$ cat config.mk
export PLATFORM = ihp-sg13g2
export DESIGN_NAME = cpu_control_sequencer
export DESIGN_NICKNAME = d
export VERILOG_FILES = /design/src/rtl/cpu_pkg.sv /design/src/rtl/cpu_control_sequencer.sv
export SDC_FILE = /design/constraint.sdc
export NUM_CORES = 1
export LEC_CHECK = 0
export ABC_AREA = 1
export BUFFER_PORTS_ARGS = -buffer_cell sg13g2_buf_2
export CORE_AREA = 25 25 88 91
export CTS_BUF_LIST = sg13g2_buf_4 sg13g2_buf_8 sg13g2_buf_16
export DETAILED_ROUTE_END_ITERATION = 6
export DIE_AREA = 0 0 113 116
export GPL_ROUTABILITY_DRIVEN = 0
export PLACE_DENSITY = 0.54
export SLEW_MARGIN = 20
export SYNTH_ARGS = -nofsm -noshare
export SYNTH_HDL_FRONTEND = slang
export SYNTH_SLANG_ARGS = --single-unit
$ cat constraint.sdc
create_clock -name clk -period 1.2 [get_ports clk]
set_input_delay 0 -clock clk [delete_from_list [all_inputs] [get_ports clk]]
set_output_delay 0 -clock clk [all_outputs]
set_load 0.05 [all_outputs]
$ cat src/rtl/cpu_pkg.sv
// Shared opcode, state and control-strobe definitions for the 8-bit CPU sequencer.
package cpu_pkg;

  localparam int unsigned OPCODE_W = 4;
  localparam int unsigned STATE_W  = 3;

  // Micro-step states; the encoding is visible on the debug state port.
  typedef enum logic [STATE_W-1:0] {
    ST_FETCH0 = 3'd0,
    ST_FETCH1 = 3'd1,
    ST_FETCH2 = 3'd2,
    ST_DECODE = 3'd3,
    ST_EXEC0  = 3'd4,
    ST_EXEC1  = 3'd5,
    ST_EXEC2  = 3'd6,
    ST_HALT   = 3'd7
  } state_t;

  localparam logic [OPCODE_W-1:0] OP_NOP = 4'h0;
  localparam logic [OPCODE_W-1:0] OP_LDA = 4'h1;
  localparam logic [OPCODE_W-1:0] OP_ADD = 4'h2;
  localparam logic [OPCODE_W-1:0] OP_SUB = 4'h3;
  localparam logic [OPCODE_W-1:0] OP_STA = 4'h4;
  localparam logic [OPCODE_W-1:0] OP_LDI = 4'h5;
  localparam logic [OPCODE_W-1:0] OP_JMP = 4'h6;
  localparam logic [OPCODE_W-1:0] OP_JC  = 4'h7;
  localparam logic [OPCODE_W-1:0] OP_JZ  = 4'h8;
  localparam logic [OPCODE_W-1:0] OP_OUT = 4'hE;
  localparam logic [OPCODE_W-1:0] OP_HLT = 4'hF;

  // One bit per datapath enable strobe driven by the sequencer.
  typedef struct packed {
    logic pc_out_en;
    logic pc_in_en;
    logic pc_inc;
    logic mar_in_en;
    logic mem_rd;
    logic mem_wr;
    logic ir_in_en;
    logic ir_out_en;
    logic a_in_en;
    logic a_out_en;
    logic b_in_en;
    logic alu_out_en;
    logic alu_sub;
    logic out_in_en;
  } ctrl_t;

  // Opcodes whose EXEC1 step performs a memory access and may stall.
  function automatic logic is_mem_op(input logic [OPCODE_W-1:0] op);
    logic r;
    case (op)
      OP_LDA, OP_ADD, OP_SUB, OP_STA: r = 1'b1;
      default:                        r = 1'b0;
    endcase
    return r;
  endfunction

endpackage

$ cat src/rtl/cpu_control_sequencer.sv
// Micro-step sequencer: fetch / decode / execute strobes with a ready-stalled memory handshake.
module cpu_control_sequencer
  import cpu_pkg::*;
#(
  parameter int unsigned WAIT_LIMIT = 0
) (
  input  logic                clk,
  input  logic                rst_n,
  input  logic                run,
  input  logic [OPCODE_W-1:0] ir_opcode,
  input  logic                flag_c,
  input  logic                flag_z,
  input  logic                mem_ready,
  output logic                pc_out_en,
  output logic                pc_in_en,
  output logic                pc_inc,
  output logic                mar_in_en,
  output logic                mem_rd,
  output logic                mem_wr,
  output logic                ir_in_en,
  output logic                ir_out_en,
  output logic                a_in_en,
  output logic                a_out_en,
  output logic                b_in_en,
  output logic                alu_out_en,
  output logic                alu_sub,
  output logic                out_in_en,
  output logic [STATE_W-1:0]  state,
  output logic                halted,
  output logic                bus_err
);

  localparam int unsigned CNT_W = (WAIT_LIMIT < 2) ? 1 : $clog2(WAIT_LIMIT + 1);

  state_t              state_q, state_d;
  logic [OPCODE_W-1:0] opcode_q, opcode_d;
  logic [CNT_W-1:0]    wait_cnt_q, wait_cnt_d;
  logic                bus_err_q, bus_err_d;
  logic                mem_step_c;
  logic                timeout_c;
  ctrl_t               ctrl_c;

  // A memory step is FETCH2, or EXEC1 of an opcode that touches RAM.
  always_comb begin
    mem_step_c = (state_q == ST_FETCH2) ||
                 ((state_q == ST_EXEC1) && is_mem_op(opcode_q));
    timeout_c  = (WAIT_LIMIT != 0) && mem_step_c && !mem_ready &&
                 (32'(wait_cnt_q) == WAIT_LIMIT);
  end

  // State, latched opcode, stall counter and sticky error flag.
  always_ff @(posedge clk or negedge rst_n) begin
    if (!rst_n) begin
      state_q    <= ST_FETCH0;
      opcode_q   <= '0;
      wait_cnt_q <= '0;
      bus_err_q  <= 1'b0;
    end else begin
      state_q    <= state_d;
      opcode_q   <= opcode_d;
      wait_cnt_q <= wait_cnt_d;
      bus_err_q  <= bus_err_d;
    end
  end

  // Next-state, opcode latch, stall counting and timeout handling.
  always_comb begin
    state_d    = state_q;
    opcode_d   = opcode_q;
    bus_err_d  = bus_err_q;
    wait_cnt_d = '0;

    // Counter only advances while a request is pending without ready.
    if ((WAIT_LIMIT != 0) && mem_step_c && !mem_ready && !timeout_c) begin
      wait_cnt_d = wait_cnt_q + CNT_W'(1);
    end

    case (state_q)
      ST_FETCH0: begin
        if (run) state_d = ST_FETCH1;
      end
      ST_FETCH1: state_d = ST_FETCH2;
      ST_FETCH2: begin
        if (timeout_c) begin
          bus_err_d = 1'b1;
          state_d   = ST_HALT;
        end else if (mem_ready) begin
          state_d = ST_DECODE;
        end
      end
      ST_DECODE: begin
        opcode_d = ir_opcode;
        state_d  = (ir_opcode == OP_HLT) ? ST_HALT : ST_EXEC0;
      end
      ST_EXEC0: begin
        state_d = is_mem_op(opcode_q) ? ST_EXEC1 : ST_FETCH0;
      end
      ST_EXEC1: begin
        if (!is_mem_op(opcode_q)) begin
          state_d = ST_FETCH0;
        end else if (timeout_c) begin
          bus_err_d = 1'b1;
          state_d   = ST_HALT;
        end else if (mem_ready) begin
          state_d = ((opcode_q == OP_ADD) || (opcode_q == OP_SUB)) ? ST_EXEC2 : ST_FETCH0;
        end
      end
      ST_EXEC2: state_d = ST_FETCH0;
      ST_HALT:  state_d = ST_HALT;
      default:  state_d = ST_FETCH0;
    endcase
  end

  // Strobe decode from state, latched opcode, flags and ready; forced low while in reset.
  always_comb begin
    ctrl_c = '0;
    if (rst_n) begin
      case (state_q)
        ST_FETCH0: ctrl_c.pc_out_en = run;
        ST_FETCH1: begin
          ctrl_c.mar_in_en = 1'b1;
          ctrl_c.pc_inc    = 1'b1;
        end
        ST_FETCH2: begin
          if (!timeout_c) begin
            ctrl_c.mem_rd   = 1'b1;
            ctrl_c.ir_in_en = mem_ready;
          end
        end
        ST_EXEC0: begin
          case (opcode_q)
            OP_LDA, OP_ADD, OP_SUB, OP_STA: begin
              ctrl_c.ir_out_en = 1'b1;
              ctrl_c.mar_in_en = 1'b1;
            end
            OP_LDI: begin
              ctrl_c.ir_out_en = 1'b1;
              ctrl_c.a_in_en   = 1'b1;
            end
            OP_JMP: begin
              ctrl_c.ir_out_en = 1'b1;
              ctrl_c.pc_in_en  = 1'b1;
            end
            OP_JC: begin
              ctrl_c.ir_out_en = flag_c;
              ctrl_c.pc_in_en  = flag_c;
            end
            OP_JZ: begin
              ctrl_c.ir_out_en = flag_z;
              ctrl_c.pc_in_en  = flag_z;
            end
            OP_OUT: begin
              ctrl_c.a_out_en  = 1'b1;
              ctrl_c.out_in_en = 1'b1;
            end
            default: ctrl_c = '0;
          endcase
        end
        ST_EXEC1: begin
          if (!timeout_c) begin
            case (opcode_q)
              OP_LDA: begin
                ctrl_c.mem_rd  = 1'b1;
                ctrl_c.a_in_en = mem_ready;
              end
              OP_ADD, OP_SUB: begin
                ctrl_c.mem_rd  = 1'b1;
                ctrl_c.b_in_en = mem_ready;
              end
              OP_STA: begin
                ctrl_c.a_out_en = 1'b1;
                ctrl_c.mem_wr   = 1'b1;
              end
              default: ctrl_c = '0;
            endcase
          end
        end
        ST_EXEC2: begin
          if ((opcode_q == OP_ADD) || (opcode_q == OP_SUB)) begin
            ctrl_c.alu_out_en = 1'b1;
            ctrl_c.a_in_en    = 1'b1;
            ctrl_c.alu_sub    = (opcode_q == OP_SUB);
          end
        end
        default: ctrl_c = '0;
      endcase
    end
  end

  assign pc_out_en  = ctrl_c.pc_out_en;
  assign pc_in_en   = ctrl_c.pc_in_en;
  assign pc_inc     = ctrl_c.pc_inc;
  assign mar_in_en  = ctrl_c.mar_in_en;
  assign mem_rd     = ctrl_c.mem_rd;
  assign mem_wr     = ctrl_c.mem_wr;
  assign ir_in_en   = ctrl_c.ir_in_en;
  assign ir_out_en  = ctrl_c.ir_out_en;
  assign a_in_en    = ctrl_c.a_in_en;
  assign a_out_en   = ctrl_c.a_out_en;
  assign b_in_en    = ctrl_c.b_in_en;
  assign alu_out_en = ctrl_c.alu_out_en;
  assign alu_sub    = ctrl_c.alu_sub;
  assign out_in_en  = ctrl_c.out_in_en;
  assign state      = state_q;
  assign halted     = (state_q == ST_HALT);
  assign bus_err    = bus_err_q;

endmodule
-- Yosys cells after proc, flatten, opt, wreduce, memory -nomap -nowiden
Index checks and enable logic that the tools add are counted.
- multiplexer cells: 33
- reduce and logical (&&, ||, !) cells: 7
- equal/unequal tests: 20
- operators with widths (kind ; count):
    one-hot mux 3 bit (8 select lines) ; 1
    2-to-1 mux 3 bit ; 6
    equality test 4 x 3 -> 1 bit, second input constant ; 4
    2-to-1 mux 1 bit ; 16
    2-to-1 mux 14 bit ; 1
    equality test 3 bit, second input constant ; 4
    equality test 4 bit, second input constant ; 3
    one-hot mux 1 bit (3 select lines) ; 3
    equality test 4 x 2 -> 1 bit, second input constant ; 2
    one-hot mux 2 bit (2 select lines) ; 2
    equality test 3 x 2 -> 1 bit, second input constant ; 2
    2-to-1 mux 2 bit ; 3
    OR reduction 6 bit ; 1
    equality test 4 x 1 -> 1 bit, second input constant ; 1
    inequality test 2 bit, second input constant ; 2
    OR reduction 4 bit ; 1
    equality test 3 x 1 -> 1 bit, second input constant ; 1
    logical NOT 3 bit ; 1
    inequality test 3 bit, second input constant ; 1
    AND reduction 3 bit ; 1
    OR reduction 3 bit ; 1
    one-hot mux 1 bit (2 select lines) ; 1
    OR reduction 2 bit ; 1
    logical OR 1 bit ; 1
- word-level logic and storage cells: 62
- output and inout port bits: 19
- input port bits: 10
- register bits: 7

-- Depth between registers and ports, before layout
Gate-level depths: netlist of the first run.
- depth in word-level cells: 6
- gate-level depth with buffers: 10

-- Worst setup path before layout of the first run
Ideal clock, no wire load.
- kind: register to output
- from: reg state_q[2], in the netlist state[2]
- to: out a_out_en
- buffers on the path: 0
- required time: 1.200 ns
- arrival: 1.329 ns
- stages on the path, launching flop included: 6
- slack: -0.129 ns
- path through: dfrbpq_1 nand3_1 nor2_1 inv_1 nor2_1 or2_2
- longest elaborated chain between the ends: 3
- ends and longest elaborated chain (what ; line ; source):
    from (decl) ; cpu_control_sequencer.sv:35 ; state_t state_q, state_d;
    from (signal assigned) ; cpu_control_sequencer.sv:59 ; state_q <= state_d;
    equality test 3 bit ; cpu_control_sequencer.sv:118 ; case (state_q)
    one-hot mux 2 bit (2 select lines) * ; cpu_control_sequencer.sv:118 ;
    2-to-1 mux 14 bit * ; cpu_control_sequencer.sv:117 ; if (rst_n) begin
    to (decl) ; cpu_control_sequencer.sv:23 ; output logic a_out_en,
Every way passes the cells marked *; elsewhere a longest branch is shown, timed or not.

-- Final worst setup path of the first run
Ends and elaborated chain as after synthesis.

==> results of run 1 <==
-- synthesized netlist by cell type (all sizes together) --
master and number:
nand2 27, buf 1, nor3 8, nor2 16, and2 2, o21ai 3, nand3 9, and3 1
tielo 1, inv 19, a21oi 6, nand2b 2, mux2 1, dfrbpq 7, nor4 1, or2 1
-- state kept, by name (all words and copies together) (netlist names) --
register,count
opcode_q,4
state,3
-- tightest hold or removal path, delay by kind of cell --
family | cells | cell delay [ns]
buffers and inverters | 1 | 0.06
AND/OR/NAND/NOR | 1 | 0.03
AO/OA/AOI/OAI | 1 | 0.03
-- cell type report --
type	count	area [µm²]	share of cell area
sequential	7	344.7	0.2337
tie	1	7.258	0.004920
clock buffer	3	43.55	0.02952
clock inverter	1	5.443	0.003690
inverter	19	116.1	0.07872
timing repair buffer	28	252.2	0.1710
multi-input combinational	77	705.8	0.4785
-- logic make-up (layout without fill, tap and decap cells) --
family          after synthesis  in the layout
simple gates                 67             67
buf+inv                      20             51
compound gates                9              9
flops                         7              7
other cells                   1              1
mux                           1              1
-- how the worst max path moves through the flow --
stage,startpoint,end,slack [ns]
6_report,state[2],a_out_en,0.11
5_1_grt,state[1],a_out_en,0.01
4_1_cts,state[2],a_out_en,0.08
3_5_place_dp,state[1],state[1],0.21
3_3_place_gp,state[1],state[0],0.22
2_1_floorplan,state[1],a_out_en,0.009
-- layer usage --
metal | vias to the layer above | wire length [µm]
Metal2 | 288 | 1802
Metal1 | 394 | -
Metal3 | 6 | 1115
Metal4 | 0 | 20
Metal5 | - | 0
-- placed cells by master, fill, tap and decap left out, drive strengths merged --
cell	instances
buf	31
nand2	27
inv	20
nor2	16
nand3	9
nor3	8
dfrbpq	7
a21oi	6
o21ai	3
and2	2
nand2b	2
nor4	1
or2	1
and3	1
mux2	1
tielo	1
-- power by group through the flow --
stage	Clock, mW	Sequential (mW)	Combinational (mW)
finish	0.148	0.566	0.678
CTS	0.152	0.568	0.685
floorplan	0	0.615	0.458
global route	0.163	0.580	0.752
global placement	0	0.568	0.684
detailed placement	0	0.571	0.683
==> metrics.md, run 1 <==
| Metric | Value |
|---|---|
| HP Start | `ir_opcode[0]` |
| Routing usage on Metal3 | `0.04087` |
| Post-CTS Hold Buffers | `0` |
| Worst VDD drop | `about 14000 µV` |
| Setup TNS | `0 ns` |
| Initial Util | `0.2923` |
| 1st-pass router iterations | `4` |
| Number of H-tree levels | `1` |
| Largest family of logic cells by synthesized area | `simple AND/OR/NAND/NOR gates` |
| Worst skew pair latency | `0.16 ns` |
| Vias per cell | `roughly 5.1` |
| Root Driver | `buf_4` |
| RSZ-0062 raised after global routing | `false` |
| Skew final | `~0.00024 ns` |
| Per-cell routed wire length | `approximately 22 µm` |
| Post-route clock period utilization | `0.9074` |
| Hpwl dp | `roughly 2600 µm` |
| First-pass GRT wire length | `roughly 4600 µm` |
| Grt peak-use layer | `Metal2` |
| Ports | `29` |
| Post-synthesis sequential area ratio | `0.2926` |
| Largest net degree at the start of global routing | `9` |
| # clock sinks | `7` |
| Worst path max stage delay | `roughly 0.22 ns` |
| Mux contribution to synthesized area | `0.01548` |
| R2r endpoint | `state[1]` |
| Placed Instance Area | `1422 µm²` |
| Int Power | `between 700 and 800 µW` |
| Post-CTS Resized | `0` |
| Post-synthesis simple-gate area fraction | `0.5108` |
| Synth unique cells | `21` |
| Tot Pwr | `between 1 and 1.5 mW` |
| Nets | `147` |
| GR Util Metal4 | `0` |
| CP bufs+invs | `2` |
| Reg2reg path depth | `8` |
| Min-Delay Endpoint | `opcode_q[0]` |
| Max-fanout violation count | `0` |
| Crit path max-delay cell type | `dfrbpq_2` |
| Synth top area share | `0.2926` |
| Non-Filler Instances | `between 100 and 150` |
| Antenna Violating Nets Remaining | `0` |
| Initial antenna violation count | `0` |
| Final Hold Slack | `around 0.024 ns` |
| Total GRT Usage | `0.03162` |
| Core ar. | `around 4000 µm²` |
| Die height | `around 120 µm` |
| Post-synthesis net count | `115` |
| Post-Route Utilization | `0.3679` |
| WP data arrival | `approximately 1.1 ns` |
| CTS tree | `built` |
| Grt Metal2 use | `0.09072` |
| Stages on the worst setup path | `6` |
| Num rows | `17` |
| Worst r2r src | `state[1]` |
| CTS buffer count | `3` |
| Post-Syn Instances | `~110` |
| WHS Path Cells | `3` |
| Final setup viols | `0` |
| Net Sw Frac | `0.4381` |
| CTS clock-pin slew for the worst setup and hold paths | `roughly 0.030 ns` |
| Largest cells by area after synthesis | `dfrbpq_1 29%, nand2_1 12%, nor2_1 8.7%` |
| Clock share of power | `0.107` |
| PwrDens | `between 900 and 1000 nW/µm²` |
| Remaining DRCs | `0` |
| CP endpoint kind | `output pin` |
| Final hold vios | `0` |
| Switch Pwr | `610.2 µW` |
| Area growth syn-to-layout | `25.85%` |
| Tmin final | `1.089 ns` |
| Tap cells | `0` |
| Number of global-route vias before repair | `roughly 730` |
| Maximum clock frequency | `slightly above 900 MHz` |
| Status | `finished clean` |
| Synthesis warning total | `1` |
| Design area | `1475 µm²` |
| Xor/xnor share of the synthesized area | `0` |
| Critical path class | `register to output pin` |
| Antenna cell count | `0` |
| Hold Crit Class | `primary input to register` |
| Die ar. | `~13000 µm²` |
| Max-slew violations | `0` |
| I/O Buffers | `27` |
| Final WS setup | `between 0.1 and 0.15 ns` |
| Syn_area_per_cell | `between 10 and 15 µm²` |
| Fillers | `around 300` |
| Top cell type by total area after synthesis | `dfrbpq_1` |
| Die width | `~110 µm` |
| WL final | `slightly below 3000 µm` |
| Grt total ovfl | `0` |
| Worst-Margin Slew | `about 0.21 ns` |
| Placement Setup Slack | `0.2145 ns` |
| Number of setup buffers added after CTS | `0` |
| Detailed Route Iter0 Violations | `40` |
| Critical path's top delay family | `simple AND/OR/NAND/NOR gates` |
| Slew margin rel. | `0.9164` |
| Nature of the critical path startpoint | `register` |
| Seq pwr share | `0.407` |
| Max-Cap Viols | `0` |
| Combinational share of power | `0.487` |
| LEAKAGE | `160.0 nW` |
| Syn Std Cell Area | `1172 µm²` |
| Fraction of layout cells with a size suffix above 1 | `0.3824` |
| Bufs on Longest Clock Path | `2` |
| Synth Register Bits | `7` |
| Placed Cells | `around 130` |
| CP Cell Sequence | `inv_1, nor3_1, nand2_2, nor3_2, or2_2, buf_2` |
| CP Max Fanout | `8` |
| Total number of vias | `688` |
| Worst path required time | `between 1 and 1.5 ns` |
| Compound-gate portion of the synthesized area | `0.06966` |
| Reg2reg setup slack | `~0.20 ns` |
Power figures use the tool's default switching activity.
==> run 2, diff against run 1 <==
--- a/config.mk
+++ b/config.mk
@@ -7,12 +7,13 @@
 export LEC_CHECK = 0
 export ABC_AREA = 1
 export BUFFER_PORTS_ARGS = -buffer_cell sg13g2_buf_2
+export CAP_MARGIN = 20
 export CORE_AREA = 25 25 88 91
 export CTS_BUF_LIST = sg13g2_buf_4 sg13g2_buf_8 sg13g2_buf_16
 export DETAILED_ROUTE_END_ITERATION = 6
 export DIE_AREA = 0 0 113 116
 export GPL_ROUTABILITY_DRIVEN = 0
-export PLACE_DENSITY = 0.54
+export PLACE_DENSITY = 0.62
 export SLEW_MARGIN = 20
 export SYNTH_ARGS = -nofsm -noshare
 export SYNTH_HDL_FRONTEND = slang
==> metrics.md, run 2 (synthesis gave the netlist of run 1 again) <==
| Metric | Value |
|---|---|
| WP data arrival | `1.10 ns (about the same)` |
| Status | `finished clean` |
| Detailed Route Iter0 Violations | `41 (+2.5%)` |
| Post-route clock period utilization | `0.9125 (+0.005144)` |
| Post-CTS Hold Buffers | `0 (unchanged)` |
| Antenna Violating Nets Remaining | `0 (unchanged)` |
| Reg2reg path depth | `8 (unchanged)` |
| Stages on the worst setup path | `6 (unchanged)` |
| Die height | `116 µm (unchanged)` |
| LEAKAGE | `162.8 nW (+1.7%)` |
| DRT Metal2 WL | `1685 µm (-6.5%)` |
| Worst skew pair latency | `0.16 ns (about the same)` |
| WHS Path Cells | `3 (unchanged)` |
| Setup TNS | `0 ns (unchanged)` |
| Core ar. | `4010 µm² (unchanged)` |
| Initial antenna violation count | `0 (unchanged)` |
| Post-CTS Resized | `0 (unchanged)` |
| R2r endpoint | `state[1]` |
| # clock sinks | `7 (unchanged)` |
| PwrDens | `945.1 nW/µm² (about the same)` |
| Final WS setup | `0.1050 ns (-0.006173 ns)` |
| Antenna cell count | `0 (unchanged)` |
| Final Hold Slack | `0.02795 ns (+0.004350 ns)` |
| Fraction of layout cells with a size suffix above 1 | `0.3824 (unchanged)` |
| Total GRT Usage | `0.03131 (-0.0003131)` |
| Maximum clock frequency | `913.2 MHz (-0.56%)` |
| Tap cells | `0 (unchanged)` |
| Grt total ovfl | `0 (unchanged)` |
| I/O Buffers | `27 (unchanged)` |
| Tmin final | `1.095 ns (+0.006173 ns)` |
| Slew margin rel. | `0.9201 (+0.003690)` |
| WL final | `2891 µm (-1.6%)` |
| Worst path required time | `1.20 ns (about the same)` |
| Num rows | `17 (unchanged)` |
| Total number of vias | `697 (+1.3%)` |
| Post-Route Utilization | `0.3679 (unchanged)` |
| Bufs on Longest Clock Path | `2 (unchanged)` |
| Final hold vios | `0 (unchanged)` |
| Most frequent cells in the layout | `27 x buf_2, 18 x nand2_1, 15 x inv_1, 13 x nor2_1` |
| Reg2reg setup slack | `0.22 ns (+0.02 ns)` |
| Final setup viols | `0 (unchanged)` |
| Ports | `29 (unchanged)` |
| Skew final | `0.002548 ns (+0.002306 ns)` |
| WL Metal3 | `1188 µm (+6.5%)` |
| Largest net degree at the start of global routing | `9 (unchanged)` |
| Vias per cell | `5.125 (+1.3%)` |
| Nature of the critical path startpoint | `register` |
| Max-Cap Viols | `0 (unchanged)` |
| Critical path class | `register to output pin` |
| CP Cell Sequence | `inv_1, nor3_1, nand2_2, nor3_2, or2_2, buf_2` |
| 1st-pass router iterations | `4 (unchanged)` |
| Number of H-tree levels | `1 (unchanged)` |
| Critical path's top delay family | `simple AND/OR/NAND/NOR gates` |
| Crit path max-delay cell type | `dfrbpq_2` |
| Fillers | `282 (-3.8%)` |
| Max reg flops | `4 (unchanged)` |
| Remaining DRCs | `0 (unchanged)` |
| Worst path max stage delay | `0.23 ns (about the same)` |
| CTS buffer count | `3 (unchanged)` |
| CTS clock-pin slew for the worst setup and hold paths | `0.03 ns (about the same)` |
| Nets | `147 (unchanged)` |
| Root Driver | `buf_4` |
| Worst r2r src | `state[1]` |
| Max-fanout violation count | `0 (unchanged)` |
| Max-slew violations | `0 (unchanged)` |
| Number of setup buffers added after CTS | `0 (unchanged)` |
| Per-cell routed wire length | `21.26 µm (-1.6%)` |
| Die ar. | `13110 µm² (unchanged)` |
| Die width | `113 µm (unchanged)` |
| First-pass GRT wire length | `4449 µm (-3.0%)` |
| Worst VDD drop | `6329 µV (-54%)` |
| Commonest non-fill, non-tap cell in the layout | `buf_2` |
| RSZ-0062 raised after global routing | `false` |
| Number of global-route vias before repair | `695 (-4.1%)` |
| CP endpoint | `a_out_en` |
| Initial Util | `0.2923 (unchanged)` |
| CTS tree | `built` |
| Placement Setup Slack | `0.2400 ns (+0.02548 ns)` |
| Hold Crit Class | `primary input to register` |
| Critical Path Source | `state[2]` |
| Biggest register | `opcode_q` |
| Worst-Margin Slew | `0.2004 ns (-0.009252 ns)` |
| CP Max Fanout | `8 (unchanged)` |
| Hpwl dp | `2502 µm (-4.7%)` |
| DR WL Metal4 | `18 µm (-10%)` |
| Area growth syn-to-layout | `25.85% (unchanged)` |
| CP endpoint kind | `output pin` |
| CP bufs+invs | `2 (unchanged)` |
[run 2: cell counts in the layout (fill, tap and decap cells not counted)]
Identical to the previous run, type by type.
[run 2: per-layer routing]
layer / part of all wire / up-vias / global-route usage
Metal3: 0.41 / 4 / 0.04479
Metal2: 0.58 / 296 / 0.08439
Metal4: 0.0062 / 0 / 0
Metal5: 0 / - / 0
Metal1: - / 397 / -
[run 2: cell type report]
cell class / instances / area, µm² / share of cell area
Clock buffer: 3 / 43.55 / 0.02952
Clock inverter: 1 / 5.443 / 0.003690
Multi-Input combinational cell: 77 / 705.8 / 0.4785
Sequential cell: 7 / 344.7 / 0.2337
Inverter: 19 / 116.1 / 0.07872
Timing Repair Buffer: 28 / 252.2 / 0.1710
Tie cell: 1 / 7.258 / 0.004920
[run 2: worst min path at each step]
stage | startpoint | end | slack, ns
floorplan | rst_n | opcode_q[0] | 0.1
global placement | ir_opcode[1] | opcode_q[1] | 0.19
detailed placement | ir_opcode[0] | opcode_q[0] | 0.19
CTS | ir_opcode[0] | opcode_q[0] | 0.03
global route | ir_opcode[3] | opcode_q[3] | 0.03
finish | ir_opcode[0] | opcode_q[0] | 0.03
[run 2: stage by stage]
step | area (µm²) | power (mW) | instances
floorplan | 1178 | 1.073 | 105
global placement | 1422 | 1.241 | 132
detailed placement | 1422 | 1.249 | 132
CTS | 1471 | 1.403 | 136
global route | 1475 | 1.499 | 136
finish | 1475 | 1.394 | 136
[run 2: where the power goes]
group	internal, mW	total, mW	switching (mW)
Sequential	0.469	0.573	0.104
Combinational	0.220	0.675	0.455
Clock	0.0936	0.147	0.0527
Total	0.782	1.39	0.612
[run 2: tightest hold or removal path, stage by stage]
cell and delay [ns]:
buf_2 0.06, nor2_1 0.04, a21oi_1 0.03
==> run 3, diff against run 2 <==
--- a/config.mk
+++ b/config.mk
@@ -8,10 +8,10 @@
 export ABC_AREA = 1
 export BUFFER_PORTS_ARGS = -buffer_cell sg13g2_buf_2
 export CAP_MARGIN = 20
-export CORE_AREA = 25 25 88 91
+export CORE_AREA = 18 18 81 84
 export CTS_BUF_LIST = sg13g2_buf_4 sg13g2_buf_8 sg13g2_buf_16
 export DETAILED_ROUTE_END_ITERATION = 6
-export DIE_AREA = 0 0 113 116
+export DIE_AREA = 0 0 99 102
 export GPL_ROUTABILITY_DRIVEN = 0
 export PLACE_DENSITY = 0.62
 export SLEW_MARGIN = 20
==> constraint.sdc (replaced) <==
create_clock -name clk -period 1.05 [get_ports clk]
set_input_delay 0 -clock clk [delete_from_list [all_inputs] [get_ports clk]]
set_output_delay 0 -clock clk [all_outputs]
set_load 0.05 [all_outputs]
==> metrics.md, run 3 (synthesis gave the netlist of run 1 again) <==
| Metric | Value |
|---|---|
| Die width | `99 µm (-12%)` |
| Max reg flops | `4 (unchanged)` |
| Root Driver | `buf_4` |
| Antenna cell count | `0 (unchanged)` |
| Vias per cell | `5.014 (-2.2%)` |
| RSZ-0062 raised after global routing | `true` |
| Biggest register | `opcode_q` |
| Critical Path Source | `opcode_q[1]` |
| # clock sinks | `7 (unchanged)` |
| Grt total ovfl | `0 (unchanged)` |
| Most frequent cells in the layout | `22 x buf_2, 16 x nand2_1, 14 x inv_1, 12 x nor2_1, 11 x nand2_2` |
| Tmin final | `0.9860 ns` |
| Max-Cap Viols | `0 (unchanged)` |
| Max-slew violations | `0 (unchanged)` |
| 1st-pass router iterations | `4 (unchanged)` |
| Maximum clock frequency | `1014 MHz` |
| Critical path class | `register to output pin` |
| Slew margin rel. | `0.9077 (-0.01236)` |
| Area growth syn-to-layout | `42.88%` |
| Number of H-tree levels | `1 (unchanged)` |
| WL final | `2793 µm (-3.4%)` |
| CTS clock-pin slew for the worst setup and hold paths | `0.03 ns (about the same)` |
| Detailed Route Iter0 Violations | `54 (+32%)` |
| Core ar. | `4010 µm² (unchanged)` |
| Placed Cells | `134 (+1.5%)` |
| Number of global-route vias before repair | `752 (+8.2%)` |
| Total number of vias | `737 (+5.7%)` |
| Initial Util | `0.2923 (unchanged)` |
| Ports | `29 (unchanged)` |
| Setup TNS | `0 ns (unchanged)` |
| Num rows | `17 (unchanged)` |
| Commonest non-fill, non-tap cell in the layout | `buf_2` |
| CP Cell Sequence | `nand3_1, nor4_2, and2_2, buf_4` |
| I/O Buffers | `27 (unchanged)` |
| Worst VDD drop | `10930 µV (+73%)` |
| Post-route clock period utilization | `0.9391` |
| CP endpoint kind | `output pin` |
| Final WS setup | `0.06396 ns (-0.04101 ns)` |
| Placement Setup Slack | `0.1103 ns (-0.1297 ns)` |
| Die height | `102 µm (-12%)` |
| Design area | `1675 µm² (+14%)` |
| Initial antenna violation count | `0 (unchanged)` |
| Final setup viols | `0 (unchanged)` |
| Tap cells | `0 (unchanged)` |
| Worst path required time | `1.05 ns (-0.15 ns)` |
| Post-CTS Hold Buffers | `0 (unchanged)` |
| Non-Filler Instances | `147 (+8.1%)` |
| Hpwl dp | `2257 µm (-9.8%)` |
| LEAKAGE | `153.0 nW (-6.0%)` |
| Nature of the critical path startpoint | `register` |
| Skew final | `0.0005183 ns (-0.002029 ns)` |
| HP Start | `ir_opcode[0]` |
| Hold Crit Class | `primary input to register` |
| Worst-Margin Slew | `0.2314 ns (+0.03100 ns)` |
| Worst skew pair latency | `0.16 ns (about the same)` |
| Largest net degree at the start of global routing | `9 (unchanged)` |
| Max-fanout violation count | `0 (unchanged)` |
| CTS buffer count | `3 (unchanged)` |
| Nets | `158 (+7.5%)` |
| WP data arrival | `0.99 ns (-0.11 ns)` |
| Fraction of layout cells with a size suffix above 1 | `0.4490 (+0.06663)` |
| Antenna Violating Nets Remaining | `0 (unchanged)` |
| Remaining DRCs | `0 (unchanged)` |
| Per-cell routed wire length | `19.00 µm (-11%)` |
| Worst path max stage delay | `0.23 ns (about the same)` |
| CTS tree | `built` |
| First-pass GRT wire length | `4564 µm (+2.6%)` |
| Crit path max-delay cell type | `dfrbpq_1` |
| Bufs on Longest Clock Path | `2 (unchanged)` |
| Placed Instance Area | `1448 µm² (+1.8%)` |
| Total GRT Usage | `0.04141 (+0.01009)` |
| PwrDens | `1035 nW/µm² (+9.5%)` |
| Worst r2r src | `state[1]` |
| CP Max Fanout | `5 (-3)` |
| Status | `finished clean` |
| Final hold vios | `0 (unchanged)` |
| Die ar. | `10100 µm² (-23%)` |
## run 3: changes by cell type in the layout (fill, tap and decap cells not counted), sizes merged
cell	delta
buf	+11
## run 3: per-layer routing
metal	wire [µm]	up-vias	track usage
Metal1	-	416	-
Metal4	15	2	0
Metal5	10	-	0
Metal2	1659	313	0.1081
Metal3	1107	6	0.06206
## run 3: timing repair
item                       4_1_cts  5_1_grt
resized for setup                2       21
pin swaps                        1        5
setup endpoints to repair        4       13
setup buffers                    1        8
## run 3: worst max-delay path, delay by kind of cell, from the launching register on
kind          cells  cell delay, ns
simple gates      3            0.47
flops             1            0.23
buf+inv           1            0.12
## run 3: metrics by stage
stage	hold slack (ns)	total power, mW	util
after floorplan	0.09701	1.231	-
after global placement	0.1882	1.440	0.3611
after detailed placement	0.1866	1.441	0.3611
after CTS	0.01652	1.625	0.3778
after global routing	0.02685	1.869	0.4176
final	0.02157	1.733	0.4176
## run 3: where the power goes
group,internal [mW],switching [mW],total [mW]
clock,0.107,0.0638,0.171
combinational,0.332,0.591,0.923
sequential,0.546,0.0923,0.638
total,0.985,0.747,1.73
## run 3: cell type report
type / count / area (µm²)
multi-input cells: 77 / 745.7
tie cells: 1 / 7.258
fillers: 274 / 2335
repair buffers: 39 / 401.0
flip-flops and latches: 7 / 350.2
clock inverters: 1 / 5.443
clock buffers: 3 / 43.55
inverters: 19 / 121.6
## run 3: path summary, 6_finish.rpt
check / endpoint / depth (start not counted) / slack [ns]
max in group asynchronous: opcode_q[0] / 2 / 0.75
max: alu_sub / 4 / 0.06
min in group asynchronous: state[0] / 2 / 0.27
min: opcode_q[0] / 3 / 0.02
max reg2reg: state[1] / 7 / 0.07
min reg2reg: opcode_q[2] / 2 / 0.34
